### src/rtl/i2s_slave_tx.sv
// ---------------------------------------------------------------------------
// i2s_slave_tx
//
// I2S slave transmitter. The bit clock (sck) and word select (ws) come from
// an external master and are oversampled on the system clock. Stereo samples
// come from an upstream valid/ready source through a one-frame holding
// register and are shifted out MSB first on sd, one bit after each ws edge.
//
// Ports
//   ck          system clock (at least 8x the sck frequency)
//   rst         asynchronous, active-high reset
//   sck, ws     I2S bit clock / word select from the master (asynchronous)
//   sd          serial data, updated after sck falls
//   in_left     left sample, two's complement, WIDTH bits
//   in_right    right sample, two's complement, WIDTH bits
//   in_valid    upstream has a sample pair
//   in_ready    holding register empty; pair accepted on in_valid & in_ready
//   underrun    one-ck pulse when a frame starts with the holding reg empty
//   frame_posn  {channel, bit index} of the bit currently on sd; 0 unlocked
// ---------------------------------------------------------------------------
module i2s_slave_tx #(
    parameter int WIDTH = 16
) (
    input  logic             ck,
    input  logic             rst,
    input  logic             sck,
    input  logic             ws,
    output logic             sd,
    input  logic [WIDTH-1:0] in_left,
    input  logic [WIDTH-1:0] in_right,
    input  logic             in_valid,
    output logic             in_ready,
    output logic             underrun,
    output logic [5:0]       frame_posn
);

    typedef enum logic [1:0] {
        ST_UNLOCKED,
        ST_LEFT,
        ST_RIGHT
    } state_t;

    // [0],[1] synchronise, [2] is the previous value for edge detection
    logic [2:0]       sck_sync_q, sck_sync_d;
    logic [1:0]       ws_sync_q, ws_sync_d;
    logic             sck_rise_q, sck_rise_d;
    logic             sck_fall_q, sck_fall_d;
    logic             ws_q, ws_d;
    logic             chg_pend_q, chg_pend_d;
    state_t           state_q, state_d;
    logic [4:0]       bit_cnt_q, bit_cnt_d;
    logic [WIDTH-1:0] shift_l_q, shift_l_d;
    logic [WIDTH-1:0] shift_r_q, shift_r_d;
    logic [WIDTH-1:0] hold_l_q, hold_l_d;
    logic [WIDTH-1:0] hold_r_q, hold_r_d;
    logic             full_q, full_d;
    logic             sd_q, sd_d;
    logic             in_ready_q, in_ready_d;
    logic             underrun_q, underrun_d;
    logic [5:0]       frame_posn_q, frame_posn_d;

    logic             frame_start;
    logic             right_start;

    always_comb begin
        // NOTE: every signal gets a default first so no path leaves it
        // unassigned; otherwise synthesis infers a latch.
        sck_sync_d   = {sck_sync_q[1:0], sck};
        ws_sync_d    = {ws_sync_q[0], ws};
        sck_rise_d   = sck_sync_q[1] & ~sck_sync_q[2];
        sck_fall_d   = ~sck_sync_q[1] & sck_sync_q[2];
        ws_d         = ws_q;
        chg_pend_d   = chg_pend_q;
        state_d      = state_q;
        bit_cnt_d    = bit_cnt_q;
        shift_l_d    = shift_l_q;
        shift_r_d    = shift_r_q;
        hold_l_d     = hold_l_q;
        hold_r_d     = hold_r_q;
        full_d       = full_q;
        sd_d         = sd_q;
        underrun_d   = 1'b0;
        frame_posn_d = frame_posn_q;

        // ws is sampled on sck rise; a changed value is acted on at the next
        // sck fall, giving the I2S one-bit delay before the new MSB.
        if (sck_rise_q) begin
            ws_d       = ws_sync_q[1];
            chg_pend_d = (ws_sync_q[1] != ws_q);
        end else if (sck_fall_q) begin
            chg_pend_d = 1'b0;
        end

        // A 1->0 change starts a frame from any state; 0->1 only from LEFT.
        frame_start = sck_fall_q & chg_pend_q & ~ws_q;
        right_start = sck_fall_q & chg_pend_q & ws_q & (state_q == ST_LEFT);

        if (frame_start) begin
            state_d      = ST_LEFT;
            bit_cnt_d    = 5'd0;
            shift_l_d    = full_q ? hold_l_q : '0;
            shift_r_d    = full_q ? hold_r_q : '0;
            sd_d         = shift_l_d[WIDTH-1];
            underrun_d   = ~full_q;
            frame_posn_d = 6'd0;
            full_d       = 1'b0;
        end else if (right_start) begin
            state_d      = ST_RIGHT;
            bit_cnt_d    = 5'd0;
            sd_d         = shift_r_q[WIDTH-1];
            frame_posn_d = 6'd32;
        end else if (sck_fall_q && state_q != ST_UNLOCKED) begin
            // Zeros shift in behind the sample, so bits past WIDTH and the
            // saturated tail of a long slot are all 0.
            bit_cnt_d = (bit_cnt_q == 5'd31) ? 5'd31 : bit_cnt_q + 5'd1;
            if (state_q == ST_LEFT) begin
                shift_l_d = shift_l_q << 1;
                sd_d      = shift_l_d[WIDTH-1];
            end else begin
                shift_r_d = shift_r_q << 1;
                sd_d      = shift_r_d[WIDTH-1];
            end
            frame_posn_d = {state_q == ST_RIGHT, bit_cnt_d};
        end

        // An accept in the frame-start cycle lands after the transfer has
        // taken the old (empty) contents, so the new pair waits a frame.
        if (in_valid && in_ready_q) begin
            hold_l_d = in_left;
            hold_r_d = in_right;
            full_d   = 1'b1;
        end
        in_ready_d = ~full_d;
    end

    // NOTE: state updates use non-blocking assignments so every flop samples
    // the pre-edge values computed above, independent of statement order.
    // The holding data is reset too: a mid-frame reset must leave nothing
    // behind that a later frame could transmit.
    always_ff @(posedge ck or posedge rst) begin
        if (rst) begin
            sck_sync_q   <= '0;
            ws_sync_q    <= '0;
            sck_rise_q   <= 1'b0;
            sck_fall_q   <= 1'b0;
            ws_q         <= 1'b0;
            chg_pend_q   <= 1'b0;
            state_q      <= ST_UNLOCKED;
            bit_cnt_q    <= 5'd0;
            shift_l_q    <= '0;
            shift_r_q    <= '0;
            hold_l_q     <= '0;
            hold_r_q     <= '0;
            full_q       <= 1'b0;
            sd_q         <= 1'b0;
            in_ready_q   <= 1'b1;
            underrun_q   <= 1'b0;
            frame_posn_q <= 6'd0;
        end else begin
            sck_sync_q   <= sck_sync_d;
            ws_sync_q    <= ws_sync_d;
            sck_rise_q   <= sck_rise_d;
            sck_fall_q   <= sck_fall_d;
            ws_q         <= ws_d;
            chg_pend_q   <= chg_pend_d;
            state_q      <= state_d;
            bit_cnt_q    <= bit_cnt_d;
            shift_l_q    <= shift_l_d;
            shift_r_q    <= shift_r_d;
            hold_l_q     <= hold_l_d;
            hold_r_q     <= hold_r_d;
            full_q       <= full_d;
            sd_q         <= sd_d;
            in_ready_q   <= in_ready_d;
            underrun_q   <= underrun_d;
            frame_posn_q <= frame_posn_d;
        end
    end

    assign sd         = sd_q;
    assign in_ready   = in_ready_q;
    assign underrun   = underrun_q;
    assign frame_posn = frame_posn_q;

endmodule

### config.mk
export PLATFORM = ihp-sg13g2
export DESIGN_NAME = i2s_slave_tx
export DESIGN_NICKNAME = d
export VERILOG_FILES = /design/src/rtl/i2s_slave_tx.sv
export SDC_FILE = /design/constraint.sdc
export NUM_CORES = 1
export LEC_CHECK = 0
export ABC_AREA = 1
export BUFFER_PORTS_ARGS = -buffer_cell sg13g2_buf_2
export CORE_ASPECT_RATIO = 1.75
export CORE_UTILIZATION = 40
export DETAILED_ROUTE_END_ITERATION = 6
export GPL_ROUTABILITY_DRIVEN = 1
export PLACE_DENSITY = 0.61
export SLEW_MARGIN = 20
export SYNTH_ARGS = -nofsm -noshare
export SYNTH_HDL_FRONTEND = slang
export SYNTH_SLANG_ARGS = --single-unit
### constraint.sdc
create_clock -name ck -period 3.6 [get_ports ck]
set_clock_uncertainty 0.15 [all_clocks]
set_input_delay 0.36 -clock ck [delete_from_list [all_inputs] [get_ports ck]]
set_output_delay 0.36 -clock ck [all_outputs]
set_load 0.02 [all_outputs]
Word-level counts from Yosys, hierarchy flattened --
Cells that the tools add are included.
Word-level totals: input bits 37, bits in writable memories 0, memories kept 0, bits in registers 89, bits in latches 0, ROM bits 0
Cells by class: $lt $le $gt $ge 0, shifts and indexed selects 0, $add $sub $neg 1, div/mod/pow operators 0, multipliers 0, bitwise operators 11, multiplexer cells 28, eq/ne operators 6, reduce and logical (&&, ||, !) cells 10
Operators by type and width (count):
- 2-to-1 mux 16 bit | 6
- 2-to-1 mux 15 bit | 4
- 2-to-1 mux 5 bit | 4
- 2-to-1 mux 6 bit | 3
- nonzero test 2 bit | 5
- 2-to-1 mux 1 bit | 9
- AND 1 bit | 6
- AND reduction 3 bit | 2
- adder 5 x 1 -> 5 bit, second input constant | 1
- equality test 5 bit, second input constant | 1
- inverter 1 bit | 5
- 2-to-1 mux 2 bit | 2
- inequality test 2 bit, second input constant | 2
- nonzero test 3 bit | 1
- equality test 2 x 1 -> 1 bit, second input constant | 1
- equality test 2 bit, second input constant | 1
- logical AND 1 bit | 2
- inequality test 1 bit | 1

Logic depth before layout (Yosys ltp) --
Gate-level depths: netlist of the first run.
depth after elaboration 5, depth in mapped cells 8

Worst setup path before layout of the first run --
Ideal clock, no wire load.
path type input -> register, from input port in_valid, to register hold_r_q[1], setup slack 2.454 ns, arrival 0.874 ns, required time 3.328 ns, cell stages on the path 4, cells stage by stage nand2_1 -> buf_2 -> buf_1 -> mux2_1
On the way: word-level cells in the longest chain between the ends 1
Ends and longest elaborated chain:
- start, declared | line 31 | input logic in_valid,
- logical AND 1 bit | line 128 | if (in_valid && in_ready_q) begin
- end signal, assigned | line 171 | hold_r_q <= hold_r_d;
- end, declared | line 55 | logic [WIDTH-1:0] hold_r_q, hold_r_d;
Every way passes these cells. A chain may end at the register's enable or synchronous reset.

Worst setup path after layout of the first run --
from register sck_fall_q, to register shift_l_q[1]
On the way: word-level cells in the longest chain between the ends 5, elaborated cells between the ends (all ways) 10, those cells by class eq/ne: 1; mux: 1; bitwise: 4; reduce/logical: 4
Ends and longest elaborated chain:
- start, declared | line 47 | logic sck_fall_q, sck_fall_d;
- start signal, assigned | line 163 | sck_fall_q <= sck_fall_d;
- AND 1 bit | line 95, 96
- AND 1 bit (2 in a row) | line 96 | right_start = sck_fall_q & chg_pend_q & ws_q & (state_q == ST_LEFT);
- inequality test 2 bit (no line)
- AND reduction 3 bit (no line)
- end signal, assigned | line 168 | shift_l_q <= shift_l_d;
- end, declared | line 52 | logic [WIDTH-1:0] shift_l_q, shift_l_d;
Several ways; a longest one is shown, not always the timed one.

==> impl_metrics.env, run 1 <==
export IMPL_grt_overflow_total=0
export IMPL_syn_num_nets=374
export IMPL_clkSlewWorstSetupHoldPaths_ns=0.03
export IMPL_initial_core_util_pct=40.6
export IMPL_drt_iter0_markers=90
export IMPL_hp_class="register to register"
export IMPL_port_buffers=45
export IMPL_dieArea_mm2=0.0267
export IMPL_cts_buffer_depth=2
export IMPL_grt_pass1_vias=2720
export IMPL_rows=44
export IMPL_cp_max_fo=8
export IMPL_whs_ns=0.0425
export IMPL_slew_violations=0
export IMPL_drv_fanout=1
export IMPL_reg2reg_to="shift_l_q[1]"
export IMPL_p_sw_share_pct=19.8
export IMPL_cts_sinks=84
export IMPL_min_period_over_period_pct=45.5
export IMPL_switchingPower_mw=0.673
export IMPL_p_int_mw=2.72
export IMPL_clk_latency_ns=0.29
export IMPL_period_needed_ns=1.64
export IMPL_grtUsageTotal_pct=6.00
export IMPL_min_to="ws_sync_q[1]"
export IMPL_yosysWarnings=1
export IMPL_globalplace_congestion=0.494
export IMPL_setup_viol=0
export IMPL_power_frac_comb_pct=14.2
export IMPL_yosysTopAreaCellShare_pct=63.4
export IMPL_dp_cells=401
export IMPL_antenna_found_initial=0
export IMPL_reg2reg_slack_ns=1.96
export IMPL_violations="fanout limit"
export IMPL_hold_viol=0
export IMPL_stdcell_count=432
export IMPL_nets=459
export IMPL_cts_resized=0
export IMPL_area_delta_synth_final_pct=20.5
export IMPL_synth_area_leader_cell="dfrbpq_1"
export IMPL_post_drt_via_cell_ratio=5.83
export IMPL_tap_cell_count=0
export IMPL_cp_data_arrival_time_ns=1.66
export IMPL_h_tree_depth=4
export IMPL_setup_tns_ns=0
export IMPL_synth_area_leaders="dfrbpq_1 63%, mux2_1 7.8%, nand2_1 6.2%"
export IMPL_wl_um=10700
export IMPL_insertedDiodeCount=0
export IMPL_max_slew_margin_pct=88.4
export IMPL_die_h_um=204
export IMPL_wl_per_cell_um=24.8
export IMPL_drive_gt1_share_pct=15.5
export IMPL_grt_max_degree=17
export IMPL_p_clk_share_pct=28.6
export IMPL_vdd_drop_max_v=0.00379
export IMPL_rsz0062_at_grt="no"
export IMPL_grt_pass1_wl_um=17600
export IMPL_hold_depth=0
export IMPL_start_kind="register"
export IMPL_core_area_mm2=0.0160
export IMPL_die_w_um=131
export IMPL_worstPathRequired_ns=3.62
export IMPL_p_per_area_mw_per_mm2=434
export IMPL_hp_start="ws_sync_q[0]"
export IMPL_maxCapViolCount=0
export IMPL_cts_tree="done"
export IMPL_ctsHoldBuffers=2
export IMPL_timing_fmax_mhz=611
export IMPL_yosysUniqueCellTypes=23
export IMPL_route_detailed_drc=0
export IMPL_p_leak_nw=561
export IMPL_dr_pass1_iters=4
export IMPL_dr_total_vias=2517
export IMPL_crit_type="register to register"
export IMPL_syn_area_per_cell_um2=19.3
export IMPL_synth_seq_area_share_pct=63.4
export IMPL_ys_seq_elements=84
export IMPL_p_total_mw=3.39
export IMPL_numCtsBuffers=17
export IMPL_utilization_pct=49.0
export IMPL_reg2reg_depth=7
export IMPL_r2r_start="sck_fall_q"
export IMPL_root_buffer="buf_8"
export IMPL_syn_area_mm2=0.00649
export IMPL_status="finished, violations left"
export IMPL_endpoint_kind="register"
export IMPL_dp_hpwl_um=8140
export IMPL_top_level_ports=46
export IMPL_seqPwrFrac_pct=57.1
export IMPL_postRouteAntennaNets=0
export IMPL_tightestPinTransition_ns=0.292
export IMPL_synthCells=337
export IMPL_cts_setup_buffers=0
[kinds of logic (layout without fill, tap and decap cells)]
family                    Yosys count  count (layout)  synth area share, %
AOI/OAI and AO/OA                  77              77                 11.4
xor gates and xnor gates            2               2                0.447
buffers and inverters              49             144                 5.48
DFF                                84              84                 63.4
muxes                              28              28                 7.83
and+or+nand+nor                    97              97                 11.5
[state kept, by name, indices dropped and copies added, names as in the netlist, 2 cells and up]
register and flops:
bit_cnt_q 4, state_q 2, ws_sync_q 2, sck_sync_q 3
frame_posn 2, shift_r_q 16, shift_l_q 15, hold_l_q 16
hold_r_q 16
[per-layer routing]
metal	track usage, %	wire length [um]	share of wire, %	up-vias
Metal5	0	0	0	-
Metal4	0	167	1.6	0
Metal3	8.69	4460	42	27
Metal2	16.2	6070	57	1117
Metal1	-	-	-	1373
[synthesized netlist by cell type (all sizes together)]
master / number
nor3: 4
mux2: 28
inv: 35
nand2b: 1
nor2b: 7
xor2: 1
o21ai: 38
buf: 14
nand3: 4
a21o: 2
nand2: 56
a21oi: 19
xnor2: 1
nor2: 25
dfrbpq: 84
a22oi: 18
[worst max path at each step]
stage | startpoint | endpoint | cells past startpoint
6_report | sck_fall_q | shift_l_q[1] | 7
5_1_grt | ws_q | shift_r_q[6] | 8
4_1_cts | sck_fall_q | shift_r_q[7] | 7
3_5_place_dp | rst | shift_r_q[7] | 5
3_3_place_gp | rst | hold_r_q[6] | 5
2_1_floorplan | rst | bit_cnt_q[0] | 1
[per-stage QoR]
stage,instance area (um^2),setup slack [ns]
finish,7820,1.96
global route,7820,1.76
CTS,7820,1.96
floorplan,6490,1.43
detailed placement,6980,1.88
global placement,6980,1.87
[power by group through the flow]
| stage | logic [mW] | registers [mW] | clock network (mW) |
|---|---|---|---|
| floorplan | 0.362 | 1.92 | 0 |
| global placement | 0.474 | 1.95 | 0 |
| detailed placement | 0.483 | 1.95 | 0 |
| CTS | 0.488 | 1.95 | 0.987 |
| global route | 0.543 | 1.98 | 1.03 |
| finish | 0.483 | 1.94 | 0.972 |
[worst max-delay path: stages, from the launching register on]
cell and delay [ns]:
dfrbpq_1 0.24, nand3_1 0.29, buf_1 0.21, nand2_2 0.09, buf_1 0.18, buf_1 0.21
nor2_1 0.07, a21oi_1 0.07
[layout make-up]
class                           count  area, um^2
Sequential cell                    84        4120
Clock buffer                       17         749
Fill cell                         915        8140
Inverter                           35         194
Timing Repair Buffer               80         680
Multi-Input combinational cell    204        2020
Clock inverter                     12        65.3
[placed cells by master, fill, tap and decap left out, drive strengths merged]
cell and n:
dlygate4sd3 2, nand2b 1, a21o 2, mux2 28, o21ai 38, nand2 56, nor2 25, xnor2 1
nand3 4, nor3 4, inv 47, xor2 1, a22oi 18, buf 95, nor2b 7, a21oi 19
dfrbpq 84
No activity file was read; power rests on OpenSTA's default activity.
==> run 2, diff against run 1 <==
==> constraint.sdc (replaced) <==
create_clock -name ck -period 1.7 [get_ports ck]
set_clock_uncertainty 0.15 [all_clocks]
set_input_delay 0.17 -clock ck [delete_from_list [all_inputs] [get_ports ck]]
set_output_delay 0.17 -clock ck [all_outputs]
set_load 0.02 [all_outputs]
==> run 2 against run 1 <==
The run still ends with fanout limit unresolved. Cell count is 9.3% higher. Highest routed layer unchanged. Critical endpoint is now shift_l_q[4]. Sequential share of layout area is 3.7 points lower. Critical path type unchanged. Routed wire length grew 1.2%. Utilization up 3.7 points.
==> impl_metrics.env, run 2 (synthesis gave the netlist of run 1 again) <==
export IMPL_cts_sinks=84
export IMPL_wl_um=10800
export IMPL_tightestPinTransition_ns=0.249
export IMPL_globalplace_congestion=0.491
export IMPL_post_drt_via_cell_ratio=5.73
export IMPL_dr_total_vias=2706
export IMPL_crit_type="register to register"
export IMPL_max_slew_margin_pct=90.1
export IMPL_antenna_found_initial=0
export IMPL_violations="fanout limit"
export IMPL_fillers=872
export IMPL_timing_fmax_mhz=754
export IMPL_vdd_drop_max_v=0.0109
export IMPL_metal2_length_um=6220
export IMPL_start_kind="register"
export IMPL_cts_buffer_depth=2
export IMPL_tap_cell_count=0
export IMPL_grtUsageTotal_pct=5.97
export IMPL_wl_metal4_um=160
export IMPL_cp_cell_sequence="inv_2 -> nand3_1 -> buf_2 -> buf_1 -> buf_1 -> nand2_1 -> o21ai_1 -> nand2_1 -> nand2_1"
export IMPL_postRouteAntennaNets=0
export IMPL_min_period_over_period_pct=78.0
export IMPL_slew_violations=0
export IMPL_insertedDiodeCount=0
export IMPL_p_per_area_mw_per_mm2=859
export IMPL_cts_resized=0
export IMPL_hp_class="register to register"
export IMPL_route_detailed_drc=0
export IMPL_root_buffer="buf_8"
export IMPL_port_buffers=45
export IMPL_hold_viol=0
export IMPL_cp_data_arrival_time_ns=1.35
export IMPL_top_level_ports=46
export IMPL_nets=499
export IMPL_grt_pass1_wl_um=17700
export IMPL_top_regs="hold_l_q (16), hold_r_q (16), shift_r_q (16)"
export IMPL_wl_metal3_um=4450
export IMPL_fin_ws_ns=0.375
export IMPL_multi_input_area_mm2=0.00202
export IMPL_clkSlewWorstSetupHoldPaths_ns=0.03
export IMPL_area_delta_synth_final_pct=29.7
export IMPL_h_tree_depth=4
export IMPL_die_h_um=204
export IMPL_drv_fanout=1
export IMPL_wl_per_cell_um=22.9
export IMPL_dp_hpwl_um=8090
export IMPL_cts_tree="done"
export IMPL_die_w_um=131
export IMPL_cpMaxStageDelayCell="dfrbpq_1"
export IMPL_drt_iter0_markers=98
export IMPL_initial_core_util_pct=40.6
export IMPL_setup_tns_ns=0
export IMPL_drive_gt1_share_pct=15.0
export IMPL_grt_overflow_total=0
export IMPL_maxCapViolCount=0
export IMPL_setup_viol=0
export IMPL_p_leak_nw=537
export IMPL_regArea_mm2=0.00412
export IMPL_pre_cts_ws_ns=0.400
export IMPL_whs_ns=0.0466
export IMPL_grt_pass1_vias=2859
export IMPL_cpPeakStageDelay_ns=0.23
export IMPL_worst_path_most_repeated_cell="nand2_1"
export IMPL_worstPathRequired_ns=1.73
export IMPL_period_needed_ns=1.33
export IMPL_status="finished, violations left"
export IMPL_clk_latency_ns=0.29
export IMPL_rows=44
export IMPL_dieArea_mm2=0.0267
export IMPL_rsz0062_at_grt="no"
export IMPL_core_area_mm2=0.0160
export IMPL_final_common_cell="dfrbpq_1"
export IMPL_grt_max_degree=17
export IMPL_cp_max_fo=8
export IMPL_endpoint_kind="register"
export IMPL_layout_common_cells="84 x dfrbpq_1, 55 x nand2_1, 48 x buf_2"
export IMPL_path_buf_inv=4
export IMPL_critPathTopFamily="buffers and inverters"
export IMPL_numCtsBuffers=17
export IMPL_dr_pass1_iters=4
-- run 2: cell types whose count changed in the layout (fill, tap and decap cells not counted) --
cell / change
buf_1: +4
buf_2: +3
dlygate4sd3_1: +33
inv_1: -1
inv_2: +1
-- run 2: cell type report --
cell class | instances | area share (%)
clock buffer | 17 | 8.90
timing repair buffer | 120 | 15.1
inverter | 35 | 2.33
sequential | 84 | 48.9
clock inverter | 12 | 0.776
multi-input combinational | 204 | 24.0
-- run 2: through the flow --
step	std cells	power [mW]	util, %	cell area, um^2
final	472	7.24	52.7	8420
after global routing	472	7.56	52.7	8420
after CTS	472	7.29	52.7	8420
after detailed placement	408	5.17	44.1	7030
after global placement	408	5.13	44.1	7030
after floorplan	337	4.83	-	6490
-- run 2: timing repair --
action | CTS | global route
endpoints found under the hold margin | 35 | 0
hold buffers | 35 | 0
setup buffers | 0 | 0
-- run 2: report_power, final --
group          internal (mW)  switching (mW)
registers               3.81           0.296
logic                  0.574           0.509
clock network           1.43           0.623
-- run 2: per-layer routing --
| layer | part of all wire (%) | up-vias | global-route usage, % |
|---|---|---|---|
| Metal5 | 0 | - | 0 |
| Metal2 | 57 | 1217 | 16.1 |
| Metal1 | - | 1451 | - |
| Metal4 | 1.5 | 0 | 0 |
| Metal3 | 41 | 38 | 8.67 |
-- run 2: path summary, 6_finish.rpt --
check	from	to	slack [ns]	cells after the start
hold / removal	ws_sync_q[0]	ws_sync_q[1]	0.05	0
max in group asynchronous	rst	hold_l_q[0]	0.57	5
hold reg to reg	ws_sync_q[0]	ws_sync_q[1]	0.05	0
min in group asynchronous	rst	shift_l_q[3]	0.34	3
setup reg to reg	ws_q	shift_l_q[4]	0.37	9
setup / recovery	ws_q	shift_l_q[4]	0.37	9
-- run 2: worst register-to-register path, stage delays in order, from the launching register on --
cell and delay, ns:
dfrbpq_1 0.23, inv_2 0.06, nand3_1 0.06, buf_2 0.13, buf_1 0.17, buf_1 0.19
nand2_1 0.08, o21ai_1 0.05, nand2_1 0.06, nand2_1 0.03
==> run 3, diff against run 2 <==
--- a/config.mk
+++ b/config.mk
@@ -5,13 +5,13 @@
 export SDC_FILE = /design/constraint.sdc
 export NUM_CORES = 1
 export LEC_CHECK = 0
-export ABC_AREA = 1
+export ABC_AREA = 0
 export BUFFER_PORTS_ARGS = -buffer_cell sg13g2_buf_2
 export CORE_ASPECT_RATIO = 1.75
 export CORE_UTILIZATION = 40
 export DETAILED_ROUTE_END_ITERATION = 6
 export GPL_ROUTABILITY_DRIVEN = 1
-export PLACE_DENSITY = 0.61
+export PLACE_DENSITY = 0.63
 export SLEW_MARGIN = 20
 export SYNTH_ARGS = -nofsm -noshare
 export SYNTH_HDL_FRONTEND = slang
==> constraint.sdc (replaced) <==
create_clock -name ck -period 1.2 [get_ports ck]
set_clock_uncertainty 0.15 [all_clocks]
set_input_delay 0.12 -clock ck [delete_from_list [all_inputs] [get_ports ck]]
set_output_delay 0.12 -clock ck [all_outputs]
set_load 0.02 [all_outputs]
==> run 3 against run 2 <==
The flow still finishes with violations (fanout limit). Area after synthesis up 5.5%. Hold slack got worse by 0.0050 ns. Die area rose by 4.3%. Via count grew 2.0%. Sequential share of layout area fell by 3.3 points. Register-to-register slack got worse by 0.31 ns. Setup slack lost 0.31 ns. Sequential power is 38% higher. Routed wire length rose by 0.35%. Flip-flop and latch count unchanged.
==> impl_metrics.env, run 3 <==
export IMPL_die_w_um=134
export IMPL_numCtsBuffers=17
export IMPL_power_frac_comb_pct=18.5
export IMPL_switchingPower_mw=2.11
export IMPL_synth_area_leaders="dfrbpq_1 60%, mux2_1 11%, nand2_1 7.3%"
export IMPL_synthTopCellsByCount="84 x dfrbpq_1, 69 x nand2_1, 42 x mux2_1, 41 x o21ai_1"
export IMPL_grt_pass1_vias=2910
export IMPL_grt_most_used_layer="Metal2"
export IMPL_postRouteAntennaNets=0
export IMPL_top_level_ports=46
export IMPL_yosysUniqueCellTypes=26
export IMPL_rows=45
export IMPL_p_total_mw=10.5
export IMPL_p_clk_share_pct=27.7
export IMPL_cp_data_arrival_time_ns=1.16
export IMPL_h_tree_depth=4
export IMPL_cpMaxStageDelayCell="dfrbpq_2"
export IMPL_grtUsageTotal_pct=5.76
export IMPL_layout_common_cells="80 x dfrbpq_1, 69 x nand2_1, 61 x buf_2"
export IMPL_seqPwrFrac_pct=53.9
export IMPL_dr_total_vias=2759
export IMPL_status="finished, violations left"
export IMPL_synth_seq_area_share_pct=60.1
export IMPL_rsz0062_at_grt="yes"
export IMPL_syn_area_mm2=0.00685
export IMPL_dp_hpwl_um=8020
export IMPL_synthCells=347
export IMPL_yosysWarnings=1
export IMPL_min_period_over_period_pct=94.5
export IMPL_critPathTopFamily="simple AND/OR/NAND/NOR gates"
export IMPL_root_buffer="buf_8"
export IMPL_stdcell_count=499
export IMPL_vdd_drop_max_v=0.00931
export IMPL_grt_overflow_total=0
export IMPL_worstPathRequired_ns=1.23
export IMPL_syn_num_nets=384
export IMPL_top_regs="hold_l_q (16), hold_r_q (16), shift_r_q (16)"
export IMPL_synth_area_leader_cell="dfrbpq_1"
export IMPL_tightestPinTransition_ns=0.217
export IMPL_grtUsagemetal3_pct=8.70
export IMPL_area_delta_synth_final_pct=32.2
export IMPL_metal2_length_um=6320
export IMPL_cts_sinks=84
export IMPL_yosysTopAreaCellShare_pct=60.1
export IMPL_antenna_found_initial=0
export IMPL_violations="fanout limit"
export IMPL_syn_area_per_cell_um2=19.7
export IMPL_yosysMostFrequentCell="dfrbpq_1"
export IMPL_initial_core_util_pct=40.9
export IMPL_fillers=893
export IMPL_setup_viol=0
export IMPL_core_area_mm2=0.0167
export IMPL_ys_seq_elements=84
export IMPL_worst_path_most_repeated_cell="buf_1"
export IMPL_cpPeakStageDelay_ns=0.20
export IMPL_drive_gt1_share_pct=21.0
export IMPL_cp_cell_sequence="buf_1 -> nand2b_1 -> o21ai_1 -> and2_2 -> buf_1 -> mux2_2"
export IMPL_die_h_um=208
export IMPL_start_kind="register"
export IMPL_drt_iter0_markers=106
export IMPL_period_needed_ns=1.13
export IMPL_p_per_area_mw_per_mm2=1160
export IMPL_cts_tree="done"
export IMPL_dieArea_mm2=0.0279
export IMPL_post_drt_via_cell_ratio=5.53
export IMPL_final_common_cell="dfrbpq_1"
export IMPL_hold_viol=0
export IMPL_dr_pass1_iters=4
export IMPL_max_slew_margin_pct=91.3
export IMPL_drv_fanout=1
export IMPL_clkSlewWorstSetupHoldPaths_ns=0.03
export IMPL_p_int_mw=8.38
export IMPL_endpoint_kind="register"
export IMPL_crit_type="register to register"
export IMPL_p_sw_share_pct=20.1
export IMPL_slew_violations=0
export IMPL_tap_cell_count=0
export IMPL_clk_latency_ns=0.29
export IMPL_dp_cells=423
export IMPL_globalplace_congestion=0.484
export IMPL_wl_um=10900
export IMPL_grt_pass1_wl_um=17600
export IMPL_ys_flop_type="dfrbpq_1"
export IMPL_nets=526
export IMPL_timing_fmax_mhz=881
export IMPL_insertedDiodeCount=0
export IMPL_maxCapViolCount=0
export IMPL_wl_per_cell_um=21.8
export IMPL_wl_metal4_um=84
export IMPL_grt_max_degree=17
export IMPL_p_leak_nw=553
export IMPL_grt_use_metal2_pct=15.1
export IMPL_wl_metal3_um=4460
export IMPL_port_buffers=45
export IMPL_route_detailed_drc=0
export IMPL_cp_max_fo=5
export IMPL_cts_buffer_depth=2
export IMPL_hp_class="register to register"
export IMPL_use_metal4_pct=0
export IMPL_path_buf_inv=2
run 3: cell count changes in the layout (fill, tap and decap cells not counted), moves of 5 or more:
cell	previous run	this run
nand2_1	55	69
mux2_1	28	42
a22oi_1	18	1
buf_4	0	7
mux2_2	0	6
nor2_1	24	18
inv_1	44	19
buf_8	1	6
buf_2	48	61
nand3_1	4	9
run 3: worst reg2reg max path: stages, from the launching register on:
cell and delay (ns):
dfrbpq_2 0.20, buf_1 0.07, nand2b_1 0.11, o21ai_1 0.06, and2_2 0.16, buf_1 0.09
mux2_2 0.17
run 3: metrics by stage:
stage	util (%)	area [um^2]	TNS [ns]	hold WS (ns)	setup slack, ns
after global placement	45.0	7520	-0.0181	0.0343	-0.00627
after CTS	53.5	8960	0	0.0423	0.000318
after global routing	54.1	9050	-0.0391	0.0464	-0.0102
final	54.1	9050	0	0.0416	0.0655
after detailed placement	45.0	7520	-0.106	0.0342	-0.0381
after floorplan	-	6850	0	0.00223	0.0940
run 3: logic make-up (layout without fill, tap and decap cells):
family	after synthesis	in the layout	synth area share [%]
AOI/OAI and AO/OA	65	65	8.93
xor gates and xnor gates	1	1	0.212
buffers and inverters	31	183	4.21
DFF	84	84	60.1
muxes	48	48	12.9
and+or+nand+nor	118	118	13.6
run 3: cell type report:
class                   count  area [um^2]  share of cell area (%)
flip-flops and latches     84         4120                    45.5
multi-input cells         232         2450                    27.0
repair buffers            146         1620                    17.9
clock buffers              17          749                    8.28
clock inverters            12         65.3                   0.722
inverters                   8         49.0                   0.541
run 3: what timing repair did:
item                                    in CTS  in global routing
gates resized for setup                      3                  6
endpoints found under the hold margin       35                  0
setup buffers                                3                  9
hold buffers                                35                  0
endpoints found under the setup margin      14                 31
cloned                                       0                  0
pin swaps                                    0                  4
run 3: per-layer routing:
layer	share of wire [%]	vias to the layer above
Metal5	0	-
Metal4	0.77	0
Metal3	41	24
Metal2	58	1196
Metal1	-	1539
run 3: worst paths after layout:
| check | start | end | slack (ns) | cells after the start |
|---|---|---|---|---|
| worst max-delay path | ws_q | shift_l_q[13] | 0.07 | 6 |
| worst min-delay path | sck_sync_q[0] | sck_sync_q[1] | 0.04 | 0 |
| worst max register to register | ws_q | shift_l_q[13] | 0.07 | 6 |
| worst min register to register | sck_sync_q[0] | sck_sync_q[1] | 0.04 | 0 |
| max in group asynchronous | rst | hold_l_q[6] | 0.23 | 5 |
| min in group asynchronous | rst | hold_l_q[15] | 0.28 | 3 |
run 3: power groups by stage:
stage | sequential [mW] | clock, mW | combinational [mW]
after global placement | 5.69 | 0 | 1.78
after detailed placement | 5.71 | 0 | 1.83
after CTS | 5.68 | 2.95 | 1.93
after global routing | 5.76 | 3.07 | 2.15
after floorplan | 5.60 | 0 | 1.38
final | 5.66 | 2.90 | 1.94
